--- config.mk ---
export PLATFORM = asap7
export DESIGN_NAME = fetch_stage
export DESIGN_NICKNAME = d
export VERILOG_FILES = /design/src/rtl/fetch_stage.sv
export SDC_FILE = /design/constraint.sdc
export NUM_CORES = 1
export LEC_CHECK = 0
export BUFFER_PORTS_ARGS = -buffer_cell BUFx2_ASAP7_75t_R
export CAP_MARGIN = 20
export CORE_MARGIN = 1
export CORE_UTILIZATION = 60
export CORNER = BC
export CTS_CLUSTER_SIZE = 30
export DETAILED_ROUTE_END_ITERATION = 10
export GPL_TIMING_DRIVEN = 1
export PLACE_DENSITY = 0.85
export SLEW_MARGIN = 10
export SYNTH_ARGS = -nofsm -noshare
export SYNTH_HDL_FRONTEND = slang
export SYNTH_SLANG_ARGS = --single-unit
--- constraint.sdc ---
# times in ps, capacitances in fF
create_clock -name clk -period 410 [get_ports clk]
set_clock_uncertainty 15 [all_clocks]
set_input_delay 20.5 -clock clk [delete_from_list [all_inputs] [get_ports clk]]
set_output_delay 20.5 -clock clk [all_outputs]
set_load 0.5 [all_outputs]
--- src/rtl/fetch_stage.sv ---
// Instruction fetch stage: one outstanding imem request, a 1-entry skid buffer
// behind the IF/ID register, and a drain state that discards a stale fetch after a redirect.
module fetch_stage #(
    parameter logic [31:0] RESET_PC = 32'h0000_0000
) (
    input  logic        clk,
    input  logic        rst,
    input  logic        stall,
    input  logic        redirect,
    input  logic [31:0] redirect_pc,
    output logic        imem_req,
    output logic [31:0] imem_addr,
    input  logic        imem_ack,
    input  logic [31:0] imem_rdata,
    output logic        if_id_valid,
    output logic [31:0] if_id_instr,
    output logic [31:0] if_id_pc,
    output logic [31:0] if_id_pc4,
    output logic [6:0]  if_id_opcode
);

    typedef enum logic [1:0] {StFetch, StHold, StDrain} state_t;

    state_t      state;
    logic [31:0] pc;
    logic [31:0] tgt;
    logic [31:0] skid_pc;
    logic [31:0] skid_instr;
    logic        skid_valid;

    // pc only moves on ack or from HOLD, so the address stays put while a request is pending
    assign imem_req     = (state != StHold);
    assign imem_addr    = pc;
    assign if_id_opcode = if_id_instr[6:0];

    always_ff @(posedge clk) begin
        if (rst) begin
            state       <= StFetch;
            pc          <= RESET_PC;
            tgt         <= 32'h0;
            skid_valid  <= 1'b0;
            skid_pc     <= 32'h0;
            skid_instr  <= 32'h0;
            if_id_valid <= 1'b0;
            if_id_instr <= 32'h0;
            if_id_pc    <= 32'h0;
            if_id_pc4   <= 32'h0;
        end else if (redirect) begin
            if_id_valid <= 1'b0;
            skid_valid  <= 1'b0;
            unique case (state)
                StFetch: begin
                    if (imem_ack) begin
                        pc <= redirect_pc;
                    end else begin
                        tgt   <= redirect_pc;
                        state <= StDrain;
                    end
                end
                StHold: begin
                    pc    <= redirect_pc;
                    state <= StFetch;
                end
                StDrain: begin
                    // Stale request completes this edge, so the newest target can go out directly
                    if (imem_ack) begin
                        pc    <= redirect_pc;
                        state <= StFetch;
                    end else begin
                        tgt <= redirect_pc;
                    end
                end
                default: state <= StFetch;
            endcase
        end else begin
            unique case (state)
                StFetch: begin
                    if (imem_ack) begin
                        pc <= pc + 32'd4;
                        if (stall && if_id_valid) begin
                            skid_valid <= 1'b1;
                            skid_pc    <= pc;
                            skid_instr <= imem_rdata;
                            state      <= StHold;
                        end else begin
                            if_id_valid <= 1'b1;
                            if_id_instr <= imem_rdata;
                            if_id_pc    <= pc;
                            if_id_pc4   <= pc + 32'd4;
                        end
                    end else if (!stall || !if_id_valid) begin
                        if_id_valid <= 1'b0;
                    end
                end
                StHold: begin
                    if (!stall) begin
                        if_id_valid <= skid_valid;
                        if_id_instr <= skid_instr;
                        if_id_pc    <= skid_pc;
                        if_id_pc4   <= skid_pc + 32'd4;
                        skid_valid  <= 1'b0;
                        state       <= StFetch;
                    end
                end
                StDrain: begin
                    if (imem_ack) begin
                        pc    <= tgt;
                        state <= StFetch;
                    end
                end
                default: state <= StFetch;
            endcase
        end
    end

endmodule

After elaboration in Yosys (flattened, before gate mapping)
Cells that the tools add are included.
{"block": "word_totals", "reg_bits": 228, "in_bits": 69, "wordCells": 81}
{"block": "op_classes", "addsub": 2, "n_eq_ne": 16, "muxes": 35, "bitwise": 2, "n_reduce_logical": 16}
{"op": "$mux W32", "n": 13}
{"op": "$pmux W32 S2", "n": 5}
{"op": "$add A32 B3 Y32 const B", "n": 2}
{"op": "$ne A3 B3 Y1 const B", "n": 7}
{"op": "$reduce_and A4 Y1", "n": 4}
{"op": "$mux W2", "n": 6}
{"op": "$reduce_and A5 Y1", "n": 2}
{"op": "$ne A2 B2 Y1 const B", "n": 4}
{"op": "$mux W1", "n": 7}
{"op": "$ne A3 B2 Y1 const B", "n": 2}
{"op": "$pmux W2 S3", "n": 1}
{"op": "$pmux W1 S2", "n": 2}
{"op": "$pmux W2 S2", "n": 1}
{"op": "$reduce_or A2 Y1", "n": 2}
{"op": "$reduce_and A3 Y1", "n": 1}
{"op": "$reduce_bool A3 Y1", "n": 1}
{"op": "$eq A2 B1 Y1 const B", "n": 1}
{"op": "$eq A2 B2 Y1 const B", "n": 1}
{"op": "$logic_not A1 Y1", "n": 2}
{"op": "$logic_not A2 Y1", "n": 1}
{"op": "$ne A2 B1 Y1 const B", "n": 1}
{"op": "$not A1 Y1", "n": 2}
{"op": "$reduce_bool A2 Y1", "n": 1}
{"op": "$logic_and A1 B1 Y1", "n": 1}
{"op": "$logic_or A1 B1 Y1", "n": 1}

Longest topological paths before layout
Gate-level depths: netlist of the first run.
{"block": "logic_depth", "ltp_word": 5, "ltp_mapped": 9, "mapped_depth_nobuf": 6}

Least setup slack after synthesis of the first run
No wires, ideal clock.
{"block": "synth_timing", "path_type": "flip-flop to flip-flop", "from": "register skid_pc[2]", "to": "register if_id_pc4[18]", "t_arrival_ps": 225.0, "path_slack_ps": 154.9, "path_stages_with_launch": 8, "path_buffers": 2, "cell_sequence": "DFFHQNx1 > OR5x1 > BUFx3 > OR5x2 > BUFx6f > OR5x1 > NAND2x1 > OA31x2"}
{"block": "synth_between", "elab_chain_cells": 3}
{"element": "from (decl)", "line_no": "27", "source": "logic [31:0] skid_pc;"}
{"element": "from (signal assigned)", "line_no": "82", "source": "skid_pc <= pc;"}
{"element": "$add A32 B3 Y32", "line_no": "100", "source": "if_id_pc4 <= skid_pc + 32'd4;"}
{"element": "$mux W32", "line_no": "96", "source": "if (!stall) begin"}
{"element": "$pmux W32 S2", "line_no": "76", "source": "unique case (state)"}
{"element": "to (signal assigned)", "line_no": "89", "source": "if_id_pc4 <= pc + 32'd4;"}
{"element": "to (signal assigned)", "line_no": "100"}
{"element": "to (decl)", "line_no": "18", "source": "output logic [31:0] if_id_pc4,"}
No other way between the ends. The select of a mux whose other input is x is not followed.
A chain may end at the register's enable or synchronous reset.

Final worst setup path of the first run
{"block": "layout_timing", "from": "register state[0]", "to": "output imem_req"}
{"block": "layout_between", "elab_chain_cells": 1}
{"element": "from (decl)", "line_no": "24", "source": "state_t state;"}
{"element": "from (signal assigned)", "line_no": "38", "source": "state <= StFetch;"}
{"element": "from (signal assigned)", "line_no": "57", "source": "state <= StDrain;"}
{"element": "from (signal assigned)", "line_no": "62", "source": "state <= StFetch;"}
{"element": "$ne A2 B1 Y1", "line_no": "32", "source": "assign imem_req = (state != StHold);"}
{"element": "to (decl)", "line_no": "11", "source": "output logic imem_req,"}
No other way between the ends.

==> results of run 1 <==
cell type report:
class | count | area share
clock inverter | 1 | 0.000330
tap | 126 | 0.0166
inverter | 153 | 0.0304
clock buffer | 45 | 0.0327
sequential | 226 | 0.298
multi-input combinational | 825 | 0.432
timing repair buffer | 561 | 0.189
report_power, final:
group / switching (W) / internal (W) / leakage, nW / total, W
Sequential: 0.0000443 / 0.000891 / 36.8 / 0.000936
Combinational: 0.000166 / 0.000205 / 86.0 / 0.000371
Clock: 0.000310 / 0.000448 / 6.29 / 0.000758
logic make-up after synthesis:
kind of cell / after synthesis
simple gates: 325
flops: 226
compound gates: 479
xor+xnor: 21
buf+inv: 291
registers in the layout, summed over array words and instances, names as in the netlist:
signal       count
if_id_pc4       30
skid_instr      32
skid_pc         32
if_id_valid      1
tgt             32
skid_valid       1
if_id_instr     32
if_id_pc        32
imem_addr       32
state            2
per-stage QoR:
step	hold WS, ps	cell area (um^2)
global placement	25.2	189
detailed placement	25.1	189
CTS	-15.0	220
floorplan	5.63	178
finish	2.22	221
global route	0.354	221
worst max-delay path: stages (launching register included):
cell,delay [ps]
DFFHQNx1,36
BUFx3,28
INVx1,35
AND2x2,48
INVx2,59
BUFx3,37
BUFx2,20
placed cells by master (no fill, tap or decap), types with 32 or more instances in the layout:
| cell type | Yosys | routed |
|---|---|---|
| OA21x2 | 49 | 49 |
| AO21x1 | 61 | 61 |
| OR3x1 | 65 | 63 |
| AOI211x1 | 77 | 77 |
| OR4x1 | 32 | 32 |
| OA211x2 | 196 | 196 |
| DFFHQNx1 | 226 | 226 |
| NAND2x1 | 138 | 138 |
| INVx1 | 153 | 151 |
| BUFx2 | 126 | 542 |
routing by layer:
layer / up-vias / global-route usage / wire length (um)
M1: 5686 / - / -
M2: 7970 / 0.348 / 1600
M3: 1296 / 0.300 / 2240
M4: 172 / 0.0373 / 670
M5: 0 / 0.0272 / 134
M6: 0 / 0 / 0
M7: - / 0 / 0
synth_stat cells (3+ instances only):
cell / count
OR5x1: 5
OA21x2: 49
XOR2x2: 4
NOR2x1: 19
AOI21x1: 10
AND4x1: 6
AOI221x1: 12
INVx1: 153
OR3x1: 65
BUFx2: 126
OAI21x1: 27
BUFx3: 9
OR4x1: 32
AO21x1: 61
AND3x1: 15
AND2x2: 18
AOI211x1: 77
AO31x2: 8
NOR3x1: 11
OR2x2: 11
AO32x1: 10
OA211x2: 196
OAI22x1: 4
OA31x2: 15
XNOR2x2: 15
NAND2x1: 138
DFFHQNx1: 226
BUFx6f: 3
AO221x1: 8
path summary, 6_finish.rpt:
path,cells past startpoint,slack (ps),end
hold reg to reg,1,26,if_id_pc[22]
setup reg to reg,8,52,if_id_instr[11]
setup / recovery,6,18,imem_req
hold / removal,7,2,if_id_instr[30]
==> key figures, run 1 <==
Power and ir drop
  – P per Cell Area: a little over 9000 nW/um^2
  – Peak supply drop: roughly 3.5 mV
  – Power consumption: a little over 0.002 W
  – Leak pwr: about 130 nW

Drt
  – Vias/cell: 7.81
  – Routed length per placed instance: 2.40 um
  – DR iter-0 viols: a little over 500
  – DRC Markers: 0
  – TritonRoute pass-1 iters: 4
  – Via count: between 15000 and 20000
  – Routed Antenna Nets: 0
  – Drt total wl: about 4700 um

Synthesis
  – Synth Instances: roughly 1300
  – Synthesized area: between 150 and 200 um^2
  – Post-synthesis compound-gate area fraction: 0.347
  – Post-synth top area cell: DFFHQNx1
  – Ys async rst share: 0
  – Top cell type's share of synthesized area: 0.369
  – Synthesized flop and latch total: roughly 230
  – Largest family of logic cells by synthesized area: compound AO/OA/AOI/OAI gates
  – Synthesized-area fraction occupied by and/or/nand/nor cells: 0.169
  – Syn nets: about 1400
  – Adder-cell share of the synthesized area: 0
  – Syn avg cell area: approximately 0.13 um^2
  – Ranking of synthesized cells by area: DFFHQNx1 (37%), OA211x2 (13%), AOI211x1 (7.6%)
  – Part of the Yosys area used for sequential elements: 0.369
  – Synth Flop Type: DFFHQNx1
  – XOR/XNOR Fraction of Synth Area: 0.0190
  – Netlist cell types: 36
  – Yosys warns: 1

Clock tree
  – CTS Sinks: 226
  – Setup bufs post-CTS: 0
  – Clock tree from TritonCTS: done
  – Hold-fix buffers, CTS: ~320
  – CTS max path bufs: 3
  – Post_cts resized: 0
  – Worst-skew pair later-pin latency: approximately 76 ps
  – Clk pin slew, worst setup/hold paths: 13 ps
  – H-tree depth: 1
  – Root Buffer: BUFx4
  – CTS buffer count: 26

STA
  – Fin crit share: 0.955
  – Final min period: 392 ps
  – RSZ-0062 raised after global routing: no
  – Final setup fails: 0
  – Final Hold Vio Count: 0
  – Post-route setup slack: between 15 and 20 ps
  – Setup TNS: 0 ps
  – Fmax achieved: 2550 MHz
  – Worst Max-Slew Pin Slew: 276 ps
  – Slew margin rel.: 0.136
  – Max Slew Vio Count: 0

Floorplanning
  – Die Y: a little under 20 um
  – Io pins: 206
  – Rows: between 60 and 70
  – Die area: ~370 um^2
  – Core ar.: between 200 and 300 um^2
  – Initial core utilization: 0.611
  – Die extent in x: 19.2 um

Min path
  – HP Start: imem_rdata[30]
  – Min-Delay Path Class: input port to register

Setup path
  – Critical path class: register to primary output
  – Crit. Startpoint: state[0]
  – Crit path DAT: 356 ps
  – Element type at the critical path start: register
  – CP Max Fanout: 31
  – Crit. End Element: primary output
  – WP data required: approximately 370 ps
  – Launching point of the worst reg2reg path: state[0]

Placement
  – Dpl cells: around 1600
  – Dpl ws: around 77 ps
  – Port bufs: ~210
  – Final HPWL DP: around 2900 um
  – RePlAce Congestion: between 0.5 and 0.6

Finish
  – Register area: 65.9 um^2
  – Share of cells above drive strength 1: 0.514
  – Antenna diodes: 0
  – Final core occ: 0.756
  – Non-filler instance count after layout: slightly below 2000
  – Filler cell count: around 1200
  – Multi-input gate area in the final layout: approximately 95 um^2
  – Layout net count: between 1500 and 2000
  – P&R area growth vs syn: 23.8%

Global routing
  – Total track usage: 0.147
  – Gr ovfl total: 0
  – Pin count of the biggest net entering global routing: 94
  – Vias in the first global route: 13500
  – First-pass GRT wire length: between 7000 and 8000 um

Run status
  – Status: complete, no violations

Run
  – Max cap viols: 0
Note: power is estimated with default switching activity, not from simulation.
==> run 2, diff against run 1 <==
--- a/config.mk
+++ b/config.mk
@@ -10,6 +10,7 @@
 export CORE_MARGIN = 1
 export CORE_UTILIZATION = 60
 export CORNER = BC
+export CTS_BUF_LIST = BUFx4_ASAP7_75t_R BUFx8_ASAP7_75t_R
 export CTS_CLUSTER_SIZE = 30
 export DETAILED_ROUTE_END_ITERATION = 10
 export GPL_TIMING_DRIVEN = 1
==> run 2 against run 1 <==
Effect of this change:
- cell count decreased by 0.31%
- critical path type unchanged
- sequential cell count is the same
- clock power fell by 7.8%
- critical path depth unchanged
- combinational power shrank 1%
- core utilization is 0.27 points lower
- sequential share of layout area grew 0.11 points
- worst setup slack worse by 3.0 ps
- register-to-register slack worse by 3 ps
- largest cell class unchanged
- hold slack better by 0.15 ps
- sequential power is essentially flat
- via count is 0.33% lower
==> key figures, run 2 (synthesis gave the netlist of run 1 again) <==
Drt
  – Routed length per placed instance: approximately 2.4 um
  – DR iter-0 viols: between 400 and 500
  – DRC Markers: 0
  – Drt total wl: roughly 4600 um
  – Routed Antenna Nets: 0
  – Vias/cell: just under 8
  – Via count: between 15000 and 20000
  – TritonRoute pass-1 iters: 5

Clock tree
  – H-tree depth: 1
  – Worst-skew pair later-pin latency: between 70 and 80 ps
  – Setup bufs post-CTS: 0
  – CTS Sinks: 226
  – Root Buffer: BUFx4
  – CTS max path bufs: 3
  – CTS buffer count: 26
  – Clk pin slew, worst setup/hold paths: ~14 ps
  – Clock tree from TritonCTS: done

Finish
  – P&R area growth vs syn: 23.4%
  – Layout net count: 1856
  – Commonest cells after routing, fill and taps aside: BUFx2 (530), DFFHQNx1 (226), OA211x2 (196)
  – Antenna diodes: 0
  – Final instance area: 220 um^2
  – Most common cell after layout, fill and taps aside: BUFx2
  – Share of cells above drive strength 1: 0.512
  – Final core occ: 0.753

Floorplanning
  – Die area: 370 um^2
  – Io pins: about 200
  – Rows: 63
  – Core ar.: a little under 300 um^2
  – Initial core utilization: 0.611
  – Die extent in x: between 15 and 20 um
  – Die Y: between 15 and 20 um

Global routing
  – Gr ovfl total: 0
  – First-pass GRT wire length: about 7100 um
  – Total track usage: 0.146
  – Vias in the first global route: 13500
  – Pin count of the biggest net entering global routing: between 90 and 100

Run status
  – Status: complete, no violations

Setup path
  – CP Max Fanout: 31
  – Launching point of the worst reg2reg path: state[0]
  – Crit. End Element: primary output
  – Crit. Startpoint: state[0]
  – Element type at the critical path start: register
  – Crit path DAT: roughly 360 ps
  – Reg-to-reg critical path endpoint: if_id_instr[0]
  – Critical path class: register to primary output
  – R2R cell count: 8
  – WP data required: 375 ps
  – Reg-to-reg setup timing slack: between 40 and 50 ps

Placement
  – RePlAce Congestion: just under 0.6
  – Final HPWL DP: between 2000 and 3000 um
  – DP Area: 189 um^2
  – Port bufs: 205
  – Dpl ws: between 70 and 80 ps

STA
  – Worst Max-Slew Pin Slew: around 150 ps
  – Final min period: around 390 ps
  – Fin crit share: 0.962
  – Final Hold Vio Count: 0
  – Max Slew Vio Count: 0
  – Post-route setup slack: around 15 ps
  – Slew margin rel.: 0.533
  – Final setup fails: 0
  – RSZ-0062 raised after global routing: no
  – Fmax achieved: 2530 MHz
  – Setup TNS: 0 ps

Min path
  – Worst Hold Path EP: if_id_instr[26]
  – Hold Path Depth: 7
  – HP Start: imem_rdata[26]
  – Min-Delay Path Class: input port to register

Power and ir drop
  – Peak supply drop: ~3.4 mV
  – Leak pwr: between 100 and 150 nW
  – P per Cell Area: between 9000 and 10000 nW/um^2

Run
  – Max cap viols: 0
==> run 2: how the worst max path moves through the flow <==
| stage | to | cells after the start |
|---|---|---|
| after floorplan | if_id_pc4[18] | 7 |
| after global placement | if_id_instr[17] | 8 |
| after detailed placement | if_id_instr[19] | 8 |
| after CTS | imem_req | 6 |
| after global routing | imem_req | 6 |
| final | imem_req | 6 |
==> run 2: stage by stage <==
| step | instances | total power [W] | hold WS [ps] |
|---|---|---|---|
| after global placement | 1559 | 0.00125 | 25.2 |
| final | 1931 | 0.00200 | 2.37 |
| after detailed placement | 1559 | 0.00126 | 25.1 |
| after global routing | 1931 | 0.00204 | 0.420 |
| after floorplan | 1342 | 0.00117 | 5.63 |
| after CTS | 1926 | 0.00199 | 0.0000902 |
==> run 2: metal layers <==
| metal | wire length (um) | up-vias | part of all wire | GRT usage |
|---|---|---|---|---|
| M2 | 1550 | 7958 | 0.34 | 0.346 |
| M5 | 120 | 0 | 0.026 | 0.0255 |
| M3 | 2270 | 1282 | 0.49 | 0.301 |
| M1 | - | 5675 | - | - |
| M7 | 0 | - | 0 | 0 |
| M4 | 675 | 159 | 0.15 | 0.0378 |
| M6 | 0 | 0 | 0 | 0 |
==> run 2: worst max-delay path, stage by stage, from the launching register on <==
cell,delay (ps)
DFFHQNx1,36
BUFx3,28
INVx1,35
AND2x2,51
INVx2,60
BUFx3,37
BUFx2,20
==> run 2: final cells by class <==
| cell class | count | area [um^2] |
|---|---|---|
| flip-flops and latches | 226 | 65.9 |
| inverters | 153 | 6.72 |
| clock buffers | 39 | 6.24 |
| fillers | 1241 | 72.0 |
| well taps | 126 | 3.67 |
| multi-input cells | 825 | 95.5 |
| repair buffers | 555 | 41.6 |
| clock inverters | 7 | 0.452 |
==> run 2: timing repair <==
action / CTS / global route
resized for setup: 0 / 0
endpoints found under the setup margin: 0 / 0
hold buffers: 321 / 4
hold endpoints to repair: 139 / 12
==> run 2: power breakdown <==
group          internal, W  leakage [nW]  switching [W]  total (W)
combinational     0.000201          86.0       0.000166   0.000367
sequential        0.000892          36.8      0.0000441   0.000936
clock             0.000393          5.60       0.000306   0.000699
==> run 3, diff against run 2 <==
==> config.mk (replaced) <==
export PLATFORM = asap7
export DESIGN_NAME = fetch_stage
export DESIGN_NICKNAME = d
export VERILOG_FILES = /design/src/rtl/fetch_stage.sv
export SDC_FILE = /design/constraint.sdc
export NUM_CORES = 1
export LEC_CHECK = 0
export CAP_MARGIN = 20
export CORE_MARGIN = 1
export CORE_UTILIZATION = 45
export CORNER = BC
export CTS_BUF_LIST = BUFx4_ASAP7_75t_R BUFx8_ASAP7_75t_R
export CTS_CLUSTER_SIZE = 30
export DETAILED_ROUTE_END_ITERATION = 10
export DONT_BUFFER_PORTS = 1
export GPL_TIMING_DRIVEN = 1
export SLEW_MARGIN = 10
export SYNTH_ARGS = -nofsm -noshare
export SYNTH_HDL_FRONTEND = slang
export SYNTH_SLANG_ARGS = --single-unit
==> run 3 against run 2 <==
Effect of this change:
- core utilization decreased by 18 points
- count of clock-buffer cells in the layout increased by 5
- sequential share of layout area decreased by 0.47 points
- critical path type is now register to register
- largest cell class unchanged
- largest power group unchanged
==> key figures, run 3 (synthesis gave the netlist of run 1 again) <==
Clock tree
  – Clk pin slew, worst setup/hold paths: ~12 ps
  – Worst-skew pair later-pin latency: 76 ps
  – CTS buffer count: 28
  – Setup bufs post-CTS: 0
  – Clock tree from TritonCTS: done
  – CTS Sinks: about 230
  – H-tree depth: 1
  – Root Buffer: BUFx4
  – Hold-fix buffers, CTS: 287
  – CTS max path bufs: 3

Setup path
  – CP Buf/Inv Count: 7
  – WP data required: 460 ps
  – CP most frequent cell: BUFx2
  – Crit. End Element: register
  – Crit. Startpoint: state[0]
  – CP Cell Sequence: INVx1 -> BUFx3 -> AND2x2 -> INVx2 -> BUFx6f -> NAND2x1 -> BUFx2 -> OA211x2 -> BUFx2 -> AOI211x1 -> BUFx2
  – Worst path slowest cell: DFFHQNx1
  – Worst path max stage delay: around 39 ps
  – CP Max Fanout: 60
  – Element type at the critical path start: register
  – Crit path DAT: 416 ps
  – Critical path class: register to register
  – Launching point of the worst reg2reg path: state[0]
  – Crit path max-delay family: buffers and inverters

STA
  – Slew margin rel.: 0.229
  – Worst Max-Slew Pin Slew: 247 ps
  – Fmax achieved: roughly 2700 MHz
  – Fin crit share: 0.892
  – Setup TNS: 0 ps
  – Final setup fails: 0
  – Hold WS: ~1.3 ps
  – Final min period: 366 ps
  – Max Slew Vio Count: 0
  – RSZ-0062 raised after global routing: no
  – Final Hold Vio Count: 0

Drt
  – DR iter-0 viols: 370
  – Drt total wl: ~5000 um
  – Vias/cell: 7.66
  – DRC Markers: 0
  – Routed length per placed instance: roughly 2.5 um
  – Routed Antenna Nets: 0
  – Via count: 15200
  – TritonRoute pass-1 iters: 4

Power and ir drop
  – Net switching power: ~0.00053 W
  – Sw frac: 0.256
  – Internal power: between 0.0015 and 0.002 W
  – Peak supply drop: 2.90 mV
  – Leak pwr: ~130 nW
  – Power consumption: just over 0.002 W
  – P per Cell Area: slightly above 9000 nW/um^2
  – Reg power frac: 0.453
  – Combinational Power Share: 0.179
  – Clock power frac: 0.368

Finish
  – Filler cell count: roughly 2000
  – Register area: 65.9 um^2
  – Antenna diodes: 0
  – Most common cell after layout, fill and taps aside: BUFx2
  – P&R area growth vs syn: 25.3%
  – Final core occ: 0.571
  – Multi-input gate area in the final layout: 95.6 um^2
  – Layout net count: about 1900
  – Commonest cells after routing, fill and taps aside: BUFx2 (560), DFFHQNx1 (226), OA211x2 (196)
  – Final instance area: around 220 um^2
  – Share of cells above drive strength 1: 0.523

Global routing
  – First-pass GRT wire length: about 7000 um
  – Total track usage: 0.112
  – Pin count of the biggest net entering global routing: 95
  – Vias in the first global route: around 12000
  – Gr ovfl total: 0

Placement
  – DP Area: between 150 and 200 um^2
  – Final HPWL DP: 3110 um
  – RePlAce Congestion: between 0.5 and 0.6
  – Port bufs: 0

Floorplanning
  – Rows: 73
  – Io pins: approximately 210
  – Die extent in x: 21.9 um
  – Initial core utilization: 0.455
  – Die area: around 480 um^2
  – Die Y: between 20 and 25 um
  – Core ar.: about 390 um^2

Min path
  – HP Start: rst
  – Min-Delay Path Class: input port to register

Run status
  – Status: complete, no violations

Run
  – Max cap viols: 0
[run 3: cell count changes in the layout (fill, tap and decap cells not counted), sizes merged]
cell  change
BUF      +37
INV       +1
[run 3: layer usage]
metal	track usage	part of all wire	wire length [um]	up-vias
M7	0	0	0	-
M6	0	0.00020	1	0
M5	0.0223	0.027	135	2
M4	0.0346	0.11	560	145
M3	0.202	0.45	2250	1037
M2	0.290	0.41	2010	8311
M1	-	-	-	5745
[run 3: worst paths after layout]
kind | end | slack (ps) | cells past startpoint
max | if_id_instr[22] | 44 | 11
min | if_id_instr[28] | 1 | 5
max reg2reg | if_id_instr[22] | 44 | 11
min reg2reg | if_id_pc[1] | 26 | 1
[run 3: worst register-to-register path, stage delays in order (launching register included)]
cell and delay, ps:
DFFHQNx1 39, INVx1 39, BUFx3 40, AND2x2 28
INVx2 28, BUFx6f 41, NAND2x1 39, BUFx2 17
OA211x2 26, BUFx2 15, AOI211x1 9, BUFx2 20
[run 3: cell type report]
class	count	share of cell area
Multi-Input combinational cell	825	0.427
Sequential cell	226	0.295
Timing Repair Buffer	587	0.195
Clock buffer	44	0.0315
Inverter	153	0.0301
Tap cell	146	0.0190
Clock inverter	8	0.00215
[run 3: through the flow]
stage	worst slack (ps)	instances
floorplan	155	1342
global placement	104	1376
detailed placement	101	1376
CTS	55.3	1715
global route	34.8	1989
finish	44.1	1989
[run 3: power by group through the flow]
stage,logic (W),registers [W],clock network [W]
3_3_place_gp,0.000232,0.000959,0
6_report,0.000371,0.000936,0.000760
2_1_floorplan,0.000222,0.000948,0
3_5_place_dp,0.000233,0.000959,0
4_1_cts,0.000309,0.000935,0.000767
5_1_grt,0.000388,0.000938,0.000793
